[config.mk]
export PLATFORM = ihp-sg13g2
export DESIGN_NAME = bayer_mosaic_encoder
export DESIGN_NICKNAME = d
export VERILOG_FILES = /design/src/rtl/bayer_mosaic_encoder.sv
export SDC_FILE = /design/constraint.sdc
export NUM_CORES = 1
export LEC_CHECK = 0
export ABC_AREA = 1
export CAP_MARGIN = 5
export CORE_MARGIN = 35
export CORE_UTILIZATION = 66
export CTS_BUF_LIST = sg13g2_buf_8
export CTS_CLUSTER_DIAMETER = 30
export DETAILED_ROUTE_END_ITERATION = 8
export DONT_BUFFER_PORTS = 1
export GPL_ROUTABILITY_DRIVEN = 0
export PLACE_DENSITY_LB_ADDON = 0.1
export SLEW_MARGIN = 40
export SYNTH_ARGS = -nofsm -noshare
export SYNTH_HDL_FRONTEND = slang
export SYNTH_SLANG_ARGS = --single-unit
[constraint.sdc]
create_clock -name clk -period 5.3 [get_ports clk]
set_input_delay 1.59 -clock clk [delete_from_list [all_inputs] [get_ports clk]]
set_output_delay 1.59 -clock clk [all_outputs]
set_load 0.01 [all_outputs]
[src/rtl/bayer_mosaic_encoder.sv]
// RGB to RGGB Bayer raw encoder: frames the active image with zero lead/trail rows
// for the demosaic loopback path. One registered beat per lead/trail cycle or accepted pixel.
module bayer_mosaic_encoder #(
  parameter int width     = 1920,
  parameter int height    = 1080,
  parameter int leadRows  = 2,
  parameter int trailRows = 2
) (
  input  logic        clk,
  input  logic        reset,
  input  logic        iStart,
  input  logic [7:0]  iR,
  input  logic [7:0]  iG,
  input  logic [7:0]  iB,
  input  logic        iValid,
  output logic        oReady,
  output logic [7:0]  oData,
  output logic        oValid,
  output logic        oSof,
  output logic        oDone,
  output logic [31:0] xCnt,
  output logic [31:0] yCnt,
  output logic        oBusy
);

  typedef enum logic [1:0] {
    S_IDLE   = 2'd0,
    S_LEAD   = 2'd1,
    S_ACTIVE = 2'd2,
    S_TRAIL  = 2'd3
  } state_t;

  localparam logic [31:0] LEAD_BEATS  = 32'(leadRows * width);
  localparam logic [31:0] TRAIL_BEATS = 32'(trailRows * width);
  localparam logic [31:0] LEAD_LAST   = LEAD_BEATS - 32'd1;
  localparam logic [31:0] TRAIL_LAST  = TRAIL_BEATS - 32'd1;
  localparam logic [31:0] X_LAST      = 32'(width - 1);
  localparam logic [31:0] Y_LAST      = 32'(height - 1);
  localparam logic        LEAD_NONE   = (LEAD_BEATS == 32'd0);
  localparam logic        TRAIL_NONE  = (TRAIL_BEATS == 32'd0);

  state_t      state_q, state_d;
  logic [31:0] beat_q, beat_d;
  logic [31:0] x_q, x_d;
  logic [31:0] y_q, y_d;
  logic [7:0]  data_q, data_d;
  logic        valid_q, valid_d;
  logic        sof_q, sof_d;
  logic        done_q, done_d;

  // RGGB: even rows alternate R,G; odd rows alternate G,B.
  function automatic logic [7:0] bayer_pick(input logic row_odd, input logic col_odd,
                                            input logic [7:0] r, input logic [7:0] g,
                                            input logic [7:0] b);
    logic [7:0] v;
    case ({row_odd, col_odd})
      2'b00:   v = r;
      2'b01:   v = g;
      2'b10:   v = g;
      2'b11:   v = b;
      default: v = 8'd0;
    endcase
    return v;
  endfunction

  assign oReady = (state_q == S_ACTIVE);
  assign oBusy  = (state_q != S_IDLE);
  assign oData  = data_q;
  assign oValid = valid_q;
  assign oSof   = sof_q;
  assign oDone  = done_q;
  assign xCnt   = x_q;
  assign yCnt   = y_q;

  always_comb begin
    state_d = state_q;
    beat_d  = beat_q;
    data_d  = 8'd0;
    valid_d = 1'b0;
    sof_d   = 1'b0;
    done_d  = 1'b0;
    x_d     = x_q;
    y_d     = y_q;
    case (state_q)
      S_IDLE: begin
        if (iStart) begin
          beat_d  = 32'd0;
          state_d = LEAD_NONE ? S_ACTIVE : S_LEAD;
        end else begin
          state_d = S_IDLE;
        end
      end
      S_LEAD: begin
        valid_d = 1'b1;
        sof_d   = (beat_q == 32'd0);
        if (beat_q == LEAD_LAST) begin
          beat_d  = 32'd0;
          state_d = S_ACTIVE;
        end else begin
          beat_d = beat_q + 32'd1;
        end
      end
      S_ACTIVE: begin
        if (iValid) begin
          valid_d = 1'b1;
          // Without lead rows the frame starts at pixel (0,0).
          sof_d   = LEAD_NONE && (x_q == 32'd0) && (y_q == 32'd0);
          data_d  = bayer_pick(y_q[0], x_q[0], iR, iG, iB);
          if (x_q == X_LAST) begin
            x_d = 32'd0;
            if (y_q == Y_LAST) begin
              y_d     = 32'd0;
              beat_d  = 32'd0;
              done_d  = TRAIL_NONE;
              state_d = TRAIL_NONE ? S_IDLE : S_TRAIL;
            end else begin
              y_d = y_q + 32'd1;
            end
          end else begin
            x_d = x_q + 32'd1;
          end
        end else begin
          valid_d = 1'b0;
        end
      end
      S_TRAIL: begin
        valid_d = 1'b1;
        if (beat_q == TRAIL_LAST) begin
          beat_d  = 32'd0;
          done_d  = 1'b1;
          state_d = S_IDLE;
        end else begin
          beat_d = beat_q + 32'd1;
        end
      end
      default: state_d = S_IDLE;
    endcase
  end

  always_ff @(posedge clk or posedge reset) begin
    if (reset) begin
      state_q <= S_IDLE;
      beat_q  <= 32'd0;
      x_q     <= 32'd0;
      y_q     <= 32'd0;
      data_q  <= 8'd0;
      valid_q <= 1'b0;
      sof_q   <= 1'b0;
      done_q  <= 1'b0;
    end else begin
      state_q <= state_d;
      beat_q  <= beat_d;
      x_q     <= x_d;
      y_q     <= y_d;
      data_q  <= data_d;
      valid_q <= valid_d;
      sof_q   <= sof_d;
      done_q  <= done_d;
    end
  end

endmodule

==> parameters.txt, run 1 <==
Parameter                              Value

Clock network
  PostCTS Resize Cnt ... 0
  CTS Root Buffer Type ... sg13g2_buf_8
  Number of sinks driven by the clock tree ... roughly 110
  CTS tree ... done
  CTS H-tree depth ... 4
  Clock slew at reported path FFs ... 30 ps
  CTS max path bufs ... 2
  Number of buffers created by CTS ... 17
  Later-pin clock latency in the skew report ... roughly 230 ps
  Hold-fix buffer count after cts ... 0
  Setup repair bufs after CTS ... 0

Worst setup path
  Kind of start point of the critical path ... input port
  Endpoint class of the critical path ... flip-flop
  Startpoint of the worst register-to-register path ... yCnt[1]
  Critical path cell sequence ... nand2_1 > nor2_1 > nand4_1 > nor3_1 > nand3_1 > xnor2_1
  Reg2Reg Capture Point ... yCnt[30]
  Worst path required time ... 5410 ps
  FF-to-FF setup slack ... 2780 ps
  CP max FO ... 6
  Worst-path cell with the longest stage delay ... sg13g2_nor3_1
  Number of cells traversed by the worst register-to-register path ... 17
  Start-to-end type of the worst setup path ... input port to flip-flop
  Peak per-stage delay on the critical path ... around 340 ps
  Critical path data arrival time ... between 2000 and 3000 ps

Hold path
  Path class of the lowest-slack min-delay path ... flip-flop to flip-flop
  Worst Min Path Start ... beat_q[0]
  Worst Hold Endpoint ... beat_q[0]
  Worst Hold Path Cells ... 1

Floorplan
  Horizontal die dimension ... 191 µm
  Initial core utilization ... 68.1%
  Placeable core region ... around 14000 µm²
  Number of rows created at floorplan ... 31
  Area enclosed by the die boundary ... 36400 µm²
  Vertical extent of the die ... 191 µm
  Top-Level Pins ... 105
  Taps Inserted ... 0

Drt
  Starting DRT DRC Count ... 247
  DR pass1 iterations ... 4
  Topmost layer with routed signal wires ... Metal4
  Vias per std cell ... 6.46
  Average detailed-routed wire length per instance ... 28.4 µm
  Wire length the detailed router placed on Metal2 ... 9180 µm
  Drc violations ... 0
  Total via count in the routed design ... 4123
  DRT Wirelength ... 18100 µm
  Antenna violation net count after detailed routing ... 0
  Metal4 routed wirelength ... 472 µm
  Amount of wire on Metal3 after detailed routing ... about 8500 µm

STA
  Final Setup Violations ... 0
  Final max-slew violation count ... 0
  Slew HR ... 86.6%
  Worst-case clock skew ... approximately 4.6 ps
  Crit path time final ... 2820 ps
  Hold Fails Final Rpt ... 0
  Maximum frequency from static timing analysis ... 354 MHz
  Part of the cycle the worst path needs ... a little over half
  Transition at the pin with the smallest max-transition slack ... ~340 ps
  RSZ-0062 raised after global routing ... false
  Setup total negative slack ... 0 ps
  Pins over their fanout limit ... 1

Synth
  Yosys top cell area share ... 55.5%
  Most used standard cells in the synthesized netlist ... sg13g2_dfrbpq_1 (109), sg13g2_inv_1 (85), sg13g2_nand2_1 (80), sg13g2_nor2_1 (52), sg13g2_o21ai_1 (37)
  Count of cell types in the netlist ... 28
  Biggest area contributors in the synthesized netlist ... sg13g2_dfrbpq_1 (56%), sg13g2_nand2_1 (6.0%), sg13g2_xnor2_1 (5.4%)
  Sequential element share of the synthesized area ... a little under three fifths
  Most used standard cell by instance count after synthesis ... sg13g2_dfrbpq_1
  FF+latch count, synth ... 109
  Post-synthesis average cell area ... 16.1 µm²
  Commonest register cell after synthesis ... sg13g2_dfrbpq_1
  Gate count after technology mapping ... between 500 and 600
  Cell type contributing the most total cell area after synthesis ... sg13g2_dfrbpq_1
  Area of the mapped netlist ... between 9000 and 10000 µm²
  Yosys warnings ... 1
  Mapped Nets ... 625

Power
  P per Cell Area ... about 150 nW/µm²
  Maximum resistive drop on vdd ... 0.00235 V
  Leakage component of the power ... 305 nW

Placed design
  PortBufs ... 0
  Post-DP Area ... 9760 µm²
  Detail Placement HPWL ... between 10000 and 15000 µm

Global route
  Initial antenna violation count ... 0
  Pin count of the biggest net entering global routing ... 17
  Sum of overflow across all layers after global routing ... 0
  Vias in the first global route ... roughly 4200
  Wire length of the first global-routing pass ... 28100 µm
  Combined global-route utilization of all metal layers ... 6.67%

Run status
  Status ... complete, but fails checks
  Violated checks ... max-fanout violations

Final layout
  Fill cell count ... 617
  Post-route standard cell area excluding fillers ... 10200 µm²
  Ratio of cells with drive above 1 in the final layout ... 4.08%
  Register area ... 5340 µm²
  Footprint of the multi-input gates ... around 3700 µm²
  Antenna diodes ... 0
  Area added between synthesis and finish ... 5.75%
  Final Net Count ... 665

Flow run
  Max cap viols ... 0
-- worst max path at each step --
| stage | to | from | slack (ps) | cells past startpoint |
|---|---|---|---|---|
| global route | yCnt[23] | iValid | 2320 | 8 |
| detailed placement | yCnt[30] | iValid | 2220 | 6 |
| global placement | yCnt[23] | iValid | 2310 | 8 |
| finish | yCnt[30] | iValid | 2480 | 6 |
| floorplan | beat_q[0] | reset | 1630 | 1 |
| CTS | yCnt[30] | iValid | 2460 | 6 |
-- final cells by class --
| cell class | instances | area share, % |
|---|---|---|
| sequential | 109 | 52.5 |
| clock buffer | 17 | 3.94 |
| multi-input combinational | 393 | 36.7 |
| timing repair buffer | 30 | 2.14 |
| clock inverter | 3 | 0.161 |
| inverter | 86 | 4.62 |
-- stage by stage --
step                setup slack, ps  hold slack (ps)  utilization (%)  instances  total power, W
global placement               2310              280             69.1        618         0.00110
finish                         2480              313             72.1        638         0.00151
floorplan                      1630              268                -        597         0.00110
detailed placement             2220              308             69.1        618         0.00110
CTS                            2460              316             72.1        638         0.00152
global route                   2320              332             72.1        638         0.00154
-- power by group --
group          internal [W]  total [W]  switching [W]
sequential          0.00107    0.00107    0.000000728
combinational    0.00000337  0.0000156      0.0000122
clock              0.000236   0.000421       0.000186
total               0.00131    0.00151       0.000199
-- state kept, by name, summed over array words and instances, names as in the netlist --
register  flops
oValid        1
beat_q       32
yCnt         32
xCnt         32
oData         8
oSof          1
oDone         1
state_q       2
-- metal layers --
metal / vias up / track usage (%)
Metal5: - / 0
Metal4: 0 / 0
Metal3: 78 / 10.9
Metal2: 1919 / 16.3
Metal1: 2126 / -
-- kinds of logic after synthesis --
logic type      count (synthesis)  synth area share [%]
simple gates                  270                  24.3
flops                         109                  55.5
buf+inv                        95                  5.73
compound gates                 78                  7.69
xor+xnor                       45                  6.79
-- cell usage in the layout (no fill, tap or decap) --
cell type | netlist | final
sg13g2_nor3_2 | 5 | 5
sg13g2_nor3_1 | 22 | 22
sg13g2_or2_1 | 1 | 1
sg13g2_inv_1 | 85 | 88
sg13g2_a21o_1 | 1 | 1
sg13g2_and4_1 | 1 | 1
sg13g2_a21oi_1 | 28 | 28
sg13g2_buf_1 | 8 | 30
sg13g2_nand2_2 | 3 | 3
sg13g2_and3_1 | 3 | 3
sg13g2_a22oi_1 | 10 | 10
sg13g2_nor2_1 | 52 | 52
sg13g2_dfrbpq_1 | 109 | 109
sg13g2_nor4_1 | 15 | 15
sg13g2_nand2_1 | 80 | 80
sg13g2_nand3_1 | 36 | 36
sg13g2_and2_1 | 3 | 3
sg13g2_nand2b_1 | 15 | 15
sg13g2_a221oi_1 | 2 | 2
sg13g2_o21ai_1 | 37 | 37
sg13g2_nand4_1 | 15 | 15
sg13g2_xor2_1 | 9 | 9
sg13g2_nor2b_1 | 16 | 16
sg13g2_or4_1 | 1 | 1
sg13g2_nand3b_1 | 2 | 2
sg13g2_buf_8 | 1 | 17
sg13g2_xnor2_1 | 36 | 36
sg13g2_inv_2 | 1 | 1
-- worst max-delay path, delay by kind of cell --
family / cells / cell delay, ps
and+or+nand+nor: 5 / 1210
xor gates and xnor gates: 1 / 120
No activity file was read; power rests on OpenSTA's default activity.
==> run 2: changes to the inputs <==
- CORE_UTILIZATION: 66 -> 63
- clock period: 5.3 -> 2.7 ns (I/O delays scaled with it)
==> run 2 against run 1 <==
  * The flow still finishes with violations (max-fanout violations)
  * Clock skew grew 11 ps
  * Register-to-register slack worse by 2500 ps
  * Combinational power rose by 100%
  * Total power up 96%
  * Non-clock buffer count grew 6
  * Worst hold slack got worse by 14 ps
  * Wire length decreased by 0.30%
  * Critical path type is now flip-flop to flip-flop
  * Largest cell class unchanged
==> parameters.txt, run 2 (synthesis results as in run 1) <==
Parameter                              Value

Run status
  Status ... complete, but fails checks
  Violated checks ... max-fanout violations

Drt
  Total via count in the routed design ... 4078
  Wire length the detailed router placed on Metal2 ... between 8000 and 9000 µm
  DRT Wirelength ... 18100 µm
  Amount of wire on Metal3 after detailed routing ... between 8000 and 9000 µm
  Metal4 routed wirelength ... between 300 and 400 µm
  Average detailed-routed wire length per instance ... between 20 and 30 µm
  Antenna violation net count after detailed routing ... 0
  DR pass1 iterations ... 4
  Drc violations ... 0
  Vias per std cell ... 6.33
  Starting DRT DRC Count ... 190
  Topmost layer with routed signal wires ... Metal4

Hold path
  Worst Min Path Start ... state_q[1]
  Path class of the lowest-slack min-delay path ... flip-flop to flip-flop
  Worst Hold Path Cells ... 2
  Worst Hold Endpoint ... state_q[1]

Worst setup path
  Critical path cell sequence ... nand2_2 > nor3_2 > nand4_1 > nor3_2 > nand4_1 > buf_2 > nor3_2 > nand3_1 > nor3_2 > nand4_1 > nor3_2 > nand2_2 > nand2_2 > nand3_1 > nand2_1
  Start-to-end type of the worst setup path ... flip-flop to flip-flop
  Worst-path cell with the longest stage delay ... sg13g2_nand4_1
  Startpoint of the worst register-to-register path ... beat_q[0]
  Critical path data arrival time ... 2520 ps
  CP max FO ... 7
  Cell repeated most along the worst path ... sg13g2_nor3_2
  Number of cells traversed by the worst register-to-register path ... 15
  Peak per-stage delay on the critical path ... 270 ps
  Endpoint class of the critical path ... flip-flop
  Kind of start point of the critical path ... flip-flop
  Worst path required time ... 2810 ps
  Reg2Reg Capture Point ... beat_q[29]
  FF-to-FF setup slack ... 290 ps

STA
  Hold Fails Final Rpt ... 0
  Crit path time final ... 2410 ps
  Slew HR ... between 80% and 90%
  Maximum frequency from static timing analysis ... just over 400 MHz
  Worst-case clock skew ... 15.5 ps
  Final max-slew violation count ... 0
  Final Setup Violations ... 0
  Part of the cycle the worst path needs ... 89.3%
  Setup slack after layout ... a little under 300 ps
  RSZ-0062 raised after global routing ... false
  Setup total negative slack ... 0 ps
  Pins over their fanout limit ... 1
  Transition at the pin with the smallest max-transition slack ... just over 300 ps

Floorplan
  Initial core utilization ... 66.5%
  Vertical extent of the die ... 194 µm
  Area enclosed by the die boundary ... 37500 µm²
  Top-Level Pins ... roughly 110
  Number of rows created at floorplan ... 31
  Horizontal die dimension ... 194 µm
  Placeable core region ... 14500 µm²
  Taps Inserted ... 0

Clock network
  Later-pin clock latency in the skew report ... 240 ps
  Number of sinks driven by the clock tree ... 109
  Clock slew at reported path FFs ... 30 ps
  CTS tree ... done
  Number of buffers created by CTS ... 17
  CTS Root Buffer Type ... sg13g2_buf_8
  CTS max path bufs ... 2
  CTS H-tree depth ... 4

Flow run
  Max cap viols ... 0

Global route
  Pin count of the biggest net entering global routing ... 17
  Sum of overflow across all layers after global routing ... 0
  Initial antenna violation count ... 0
  Vias in the first global route ... 4057
  Combined global-route utilization of all metal layers ... approximately 6.5%
  Wire length of the first global-routing pass ... 27700 µm

Final layout
  Most common library cell in the layout ignoring fill and taps ... sg13g2_dfrbpq_1
  Ratio of cells with drive above 1 in the final layout ... 4.81%
  Commonest non-fill, non-tap cells in the layout ... sg13g2_dfrbpq_1 (109), sg13g2_inv_1 (87), sg13g2_nand2_1 (80)
  Fill cell count ... 661
  Final instance count without filler cells ... 644
  Final Net Count ... 671
  Post-route core utilization ... 70.8%
  Antenna diodes ... 0
  Area added between synthesis and finish ... 6.36%

Placed design
  Worst setup slack after placement ... 271 ps
  Detail Placement HPWL ... 14900 µm
  Dpl cells ... 622
  PortBufs ... 0

Power
  Clk pwr share ... 27.8%
  Overall Power ... 0.00296 W
  Maximum resistive drop on vdd ... 0.00386 V
  P per Cell Area ... approximately 290 nW/µm²
  Leakage component of the power ... about 320 nW
  Share of total power consumed by net switching ... 13.1%
  Combinational Power Share ... 1.1%
  Internal cell power ... 0.00257 W
  Net switching power figure ... 0.000386 W
  Register share of total power ... 71.1%
run 2: cell count changes in the layout (fill, tap and decap cells not counted), sizes merged:
cell,delta
buf,+6
run 2: routing by layer:
layer   up-vias  global-route usage [%]
Metal2     1867                    15.2
Metal3       67                    11.1
Metal5        -                       0
Metal1     2144                       -
Metal4        0                   0.118
run 2: worst max-delay path by stage:
| stage | startpoint | to | slack (ps) | cells past startpoint |
|---|---|---|---|---|
| 2_1_floorplan | beat_q[0] | beat_q[29] | 660 | 14 |
| 3_3_place_gp | yCnt[1] | yCnt[30] | 400 | 17 |
| 3_5_place_dp | yCnt[1] | yCnt[30] | 270 | 17 |
| 4_1_cts | yCnt[1] | yCnt[30] | 250 | 17 |
| 5_1_grt | beat_q[0] | beat_q[29] | 10 | 15 |
| 6_report | beat_q[0] | beat_q[29] | 290 | 15 |
run 2: what timing repair did:
item	in CTS	in global routing
gates resized for setup	0	1
setup buffers	0	2
hold buffers	0	0
endpoints found under the setup margin	0	4
run 2: critical path, delay by kind of cell, from the launching register on:
kind | cells | cell delay [ps]
simple gates | 14 | 1990
flops | 1 | 210
buf+inv | 1 | 120
run 2: area by class of cell:
type,instances,area [µm²],area share [%]
clock buffers,17,401,3.92
multi-input cells,393,3740,36.5
flip-flops and latches,109,5340,52.2
clock inverters,3,16.3,0.160
repair buffers,36,267,2.61
inverters,86,472,4.61
run 2: power by group through the flow:
stage / combinational, W / clock, W / sequential, W
after floorplan: 0.0000195 / 0 / 0.00212
after global placement: 0.0000310 / 0 / 0.00212
after detailed placement: 0.0000319 / 0 / 0.00212
after CTS: 0.0000321 / 0.000841 / 0.00210
after global routing: 0.0000351 / 0.000896 / 0.00210
final: 0.0000315 / 0.000822 / 0.00210
run 2: per-stage QoR:
step	area [µm²]	hold WS, ps
global route	10200	324
floorplan	9620	268
global placement	9790	282
detailed placement	9790	283
CTS	10200	303
finish	10200	299
==> run 3: changes to the inputs <==
- CORE_ASPECT_RATIO: not set -> 2
- CORE_UTILIZATION: 63 -> 40
==> run 3 against run 2 <==
  * The run still ends with max-fanout violations unresolved
  * Setup slack improved by 76 ps
  * Global-route usage decreased by 1.2 points
  * Maximum frequency increased by 3.3%
  * Largest power group unchanged
  * Sequential power about the same
  * First-iteration DRC count increased by 11%
  * Critical path depth increased by 2
  * Via count about the same
==> parameters.txt, run 3 (synthesis results as in run 1) <==
Parameter                              Value

STA
  Final max-slew violation count ... 0
  Maximum frequency from static timing analysis ... between 400 and 500 MHz
  Setup total negative slack ... 0 ps
  Final Setup Violations ... 0
  Part of the cycle the worst path needs ... 86.4%
  Slew HR ... around nine tenths
  Worst-case clock skew ... between 4 and 5 ps
  Crit path time final ... between 2000 and 2500 ps
  Transition at the pin with the smallest max-transition slack ... 295 ps
  RSZ-0062 raised after global routing ... false
  Pins over their fanout limit ... 1
  Hold Fails Final Rpt ... 0

Final layout
  Antenna diodes ... 0
  Most common library cell in the layout ignoring fill and taps ... sg13g2_dfrbpq_1
  Ratio of cells with drive above 1 in the final layout ... 4.65%
  Fill cell count ... 1458
  Area added between synthesis and finish ... 6.41%
  Final Net Count ... 672
  Commonest non-fill, non-tap cells in the layout ... sg13g2_dfrbpq_1 (109), sg13g2_inv_1 (87), sg13g2_nand2_1 (80)

Global route
  Wire length of the first global-routing pass ... 30700 µm
  Sum of overflow across all layers after global routing ... 0
  Combined global-route utilization of all metal layers ... under 10%
  Initial antenna violation count ... 0
  Pin count of the biggest net entering global routing ... 17
  Vias in the first global route ... 4153

Floorplan
  Initial core utilization ... 40.8%
  Taps Inserted ... 0
  Horizontal die dimension ... 180 µm
  Placeable core region ... around 24000 µm²
  Number of rows created at floorplan ... 57
  Area enclosed by the die boundary ... ~52000 µm²
  Vertical extent of the die ... 289 µm
  Top-Level Pins ... 105

Drt
  Metal4 routed wirelength ... 305 µm
  Average detailed-routed wire length per instance ... around 32 µm
  Total via count in the routed design ... 4081
  Starting DRT DRC Count ... 211
  Amount of wire on Metal3 after detailed routing ... 8730 µm
  Vias per std cell ... around 6.3
  DRT Wirelength ... 20500 µm
  Wire length the detailed router placed on Metal2 ... 11500 µm
  Antenna violation net count after detailed routing ... 0
  DR pass1 iterations ... 4
  Drc violations ... 0

Worst setup path
  CP max FO ... 5
  Start-to-end type of the worst setup path ... flip-flop to flip-flop
  Critical path data arrival time ... between 2000 and 2500 ps
  Kind of start point of the critical path ... flip-flop
  Worst path required time ... roughly 2800 ps
  Number of cells traversed by the worst register-to-register path ... 17
  Endpoint class of the critical path ... flip-flop

Run status
  Violated checks ... max-fanout violations
  Status ... complete, but fails checks

Placed design
  PortBufs ... 0
  Detail Placement HPWL ... 16700 µm

Hold path
  Path class of the lowest-slack min-delay path ... flip-flop to flip-flop
  Worst Hold Path Cells ... 2

Power
  Maximum resistive drop on vdd ... 0.00727 V
  Overall Power ... 0.00298 W
  Leakage component of the power ... ~870 nW
  P per Cell Area ... 291 nW/µm²

Clock network
  Hold-fix buffer count after cts ... 0
  Clock slew at reported path FFs ... 30 ps
  Later-pin clock latency in the skew report ... around 230 ps
  CTS Root Buffer Type ... sg13g2_buf_8
  CTS tree ... done
  Number of buffers created by CTS ... 17
  Setup repair bufs after CTS ... 0
  CTS max path bufs ... 2
  PostCTS Resize Cnt ... 0
  Number of sinks driven by the clock tree ... roughly 110
  CTS H-tree depth ... 4

Flow run
  Max cap viols ... 0
-- run 3: cell count changes in the layout (fill, tap and decap cells not counted), sizes merged --
| cell | before | now |
|---|---|---|
| buf | 53 | 54 |
-- run 3: final cells by class --
cell class,instances,area (µm²),share of cell area [%]
Multi-Input combinational cell,393,3740,36.5
Clock buffer,17,401,3.92
Timing Repair Buffer,37,272,2.66
Clock inverter,3,16.3,0.160
Inverter,86,472,4.61
Sequential cell,109,5340,52.2
-- run 3: report_power, final --
group	switching [W]	internal, W	total, W
Clock	0.000384	0.000463	0.000848
Sequential	0.00000128	0.00210	0.00210
Combinational	0.0000254	0.00000701	0.0000325
-- run 3: path summary, 6_finish.rpt --
check | startpoint | endpoint | slack (ps)
worst max-delay path | yCnt[0] | yCnt[30] | 370
worst min-delay path | state_q[1] | state_q[1] | 290
worst max register to register | yCnt[0] | yCnt[30] | 370
worst min register to register | state_q[1] | state_q[1] | 290
max in group asynchronous | reset | beat_q[20] | 1260
min in group asynchronous | reset | oData[3] | 780
-- run 3: metrics by stage --
| stage | setup slack [ps] | area, µm² | utilization, % | std cells | hold WS (ps) |
|---|---|---|---|---|---|
| floorplan | 662 | 9620 | - | 597 | 268 |
| global placement | 326 | 9810 | 41.6 | 625 | 278 |
| detailed placement | 267 | 9810 | 41.6 | 625 | 283 |
| CTS | 211 | 10200 | 43.4 | 645 | 293 |
| global route | 25.3 | 10200 | 43.4 | 645 | 313 |
| finish | 366 | 10200 | 43.4 | 645 | 292 |
-- run 3: worst max-delay path: stages (launching register included) --
cell             delay, ps
sg13g2_dfrbpq_1        260
sg13g2_nand2_1         100
sg13g2_inv_1            60
sg13g2_nand2_1          80
sg13g2_nor2b_1         100
sg13g2_nand4_1         140
sg13g2_nand3b_1        160
sg13g2_nor2_1           80
sg13g2_nand2_1          80
sg13g2_nor2b_1         110
sg13g2_nand2_1          70
sg13g2_nor3_1          140
sg13g2_nand2_1         100
sg13g2_inv_1            70
sg13g2_nand4_1         190
sg13g2_nor3_2          210
sg13g2_nand3_1         150
sg13g2_xnor2_1         110
-- run 3: layer usage --
layer,GRT usage [%],vias to the layer above,part of all wire [%]
Metal5,0,-,0
Metal4,0.150,0,1.5
Metal3,7.92,49,43
Metal2,13.8,1890,56
Metal1,-,2142,-
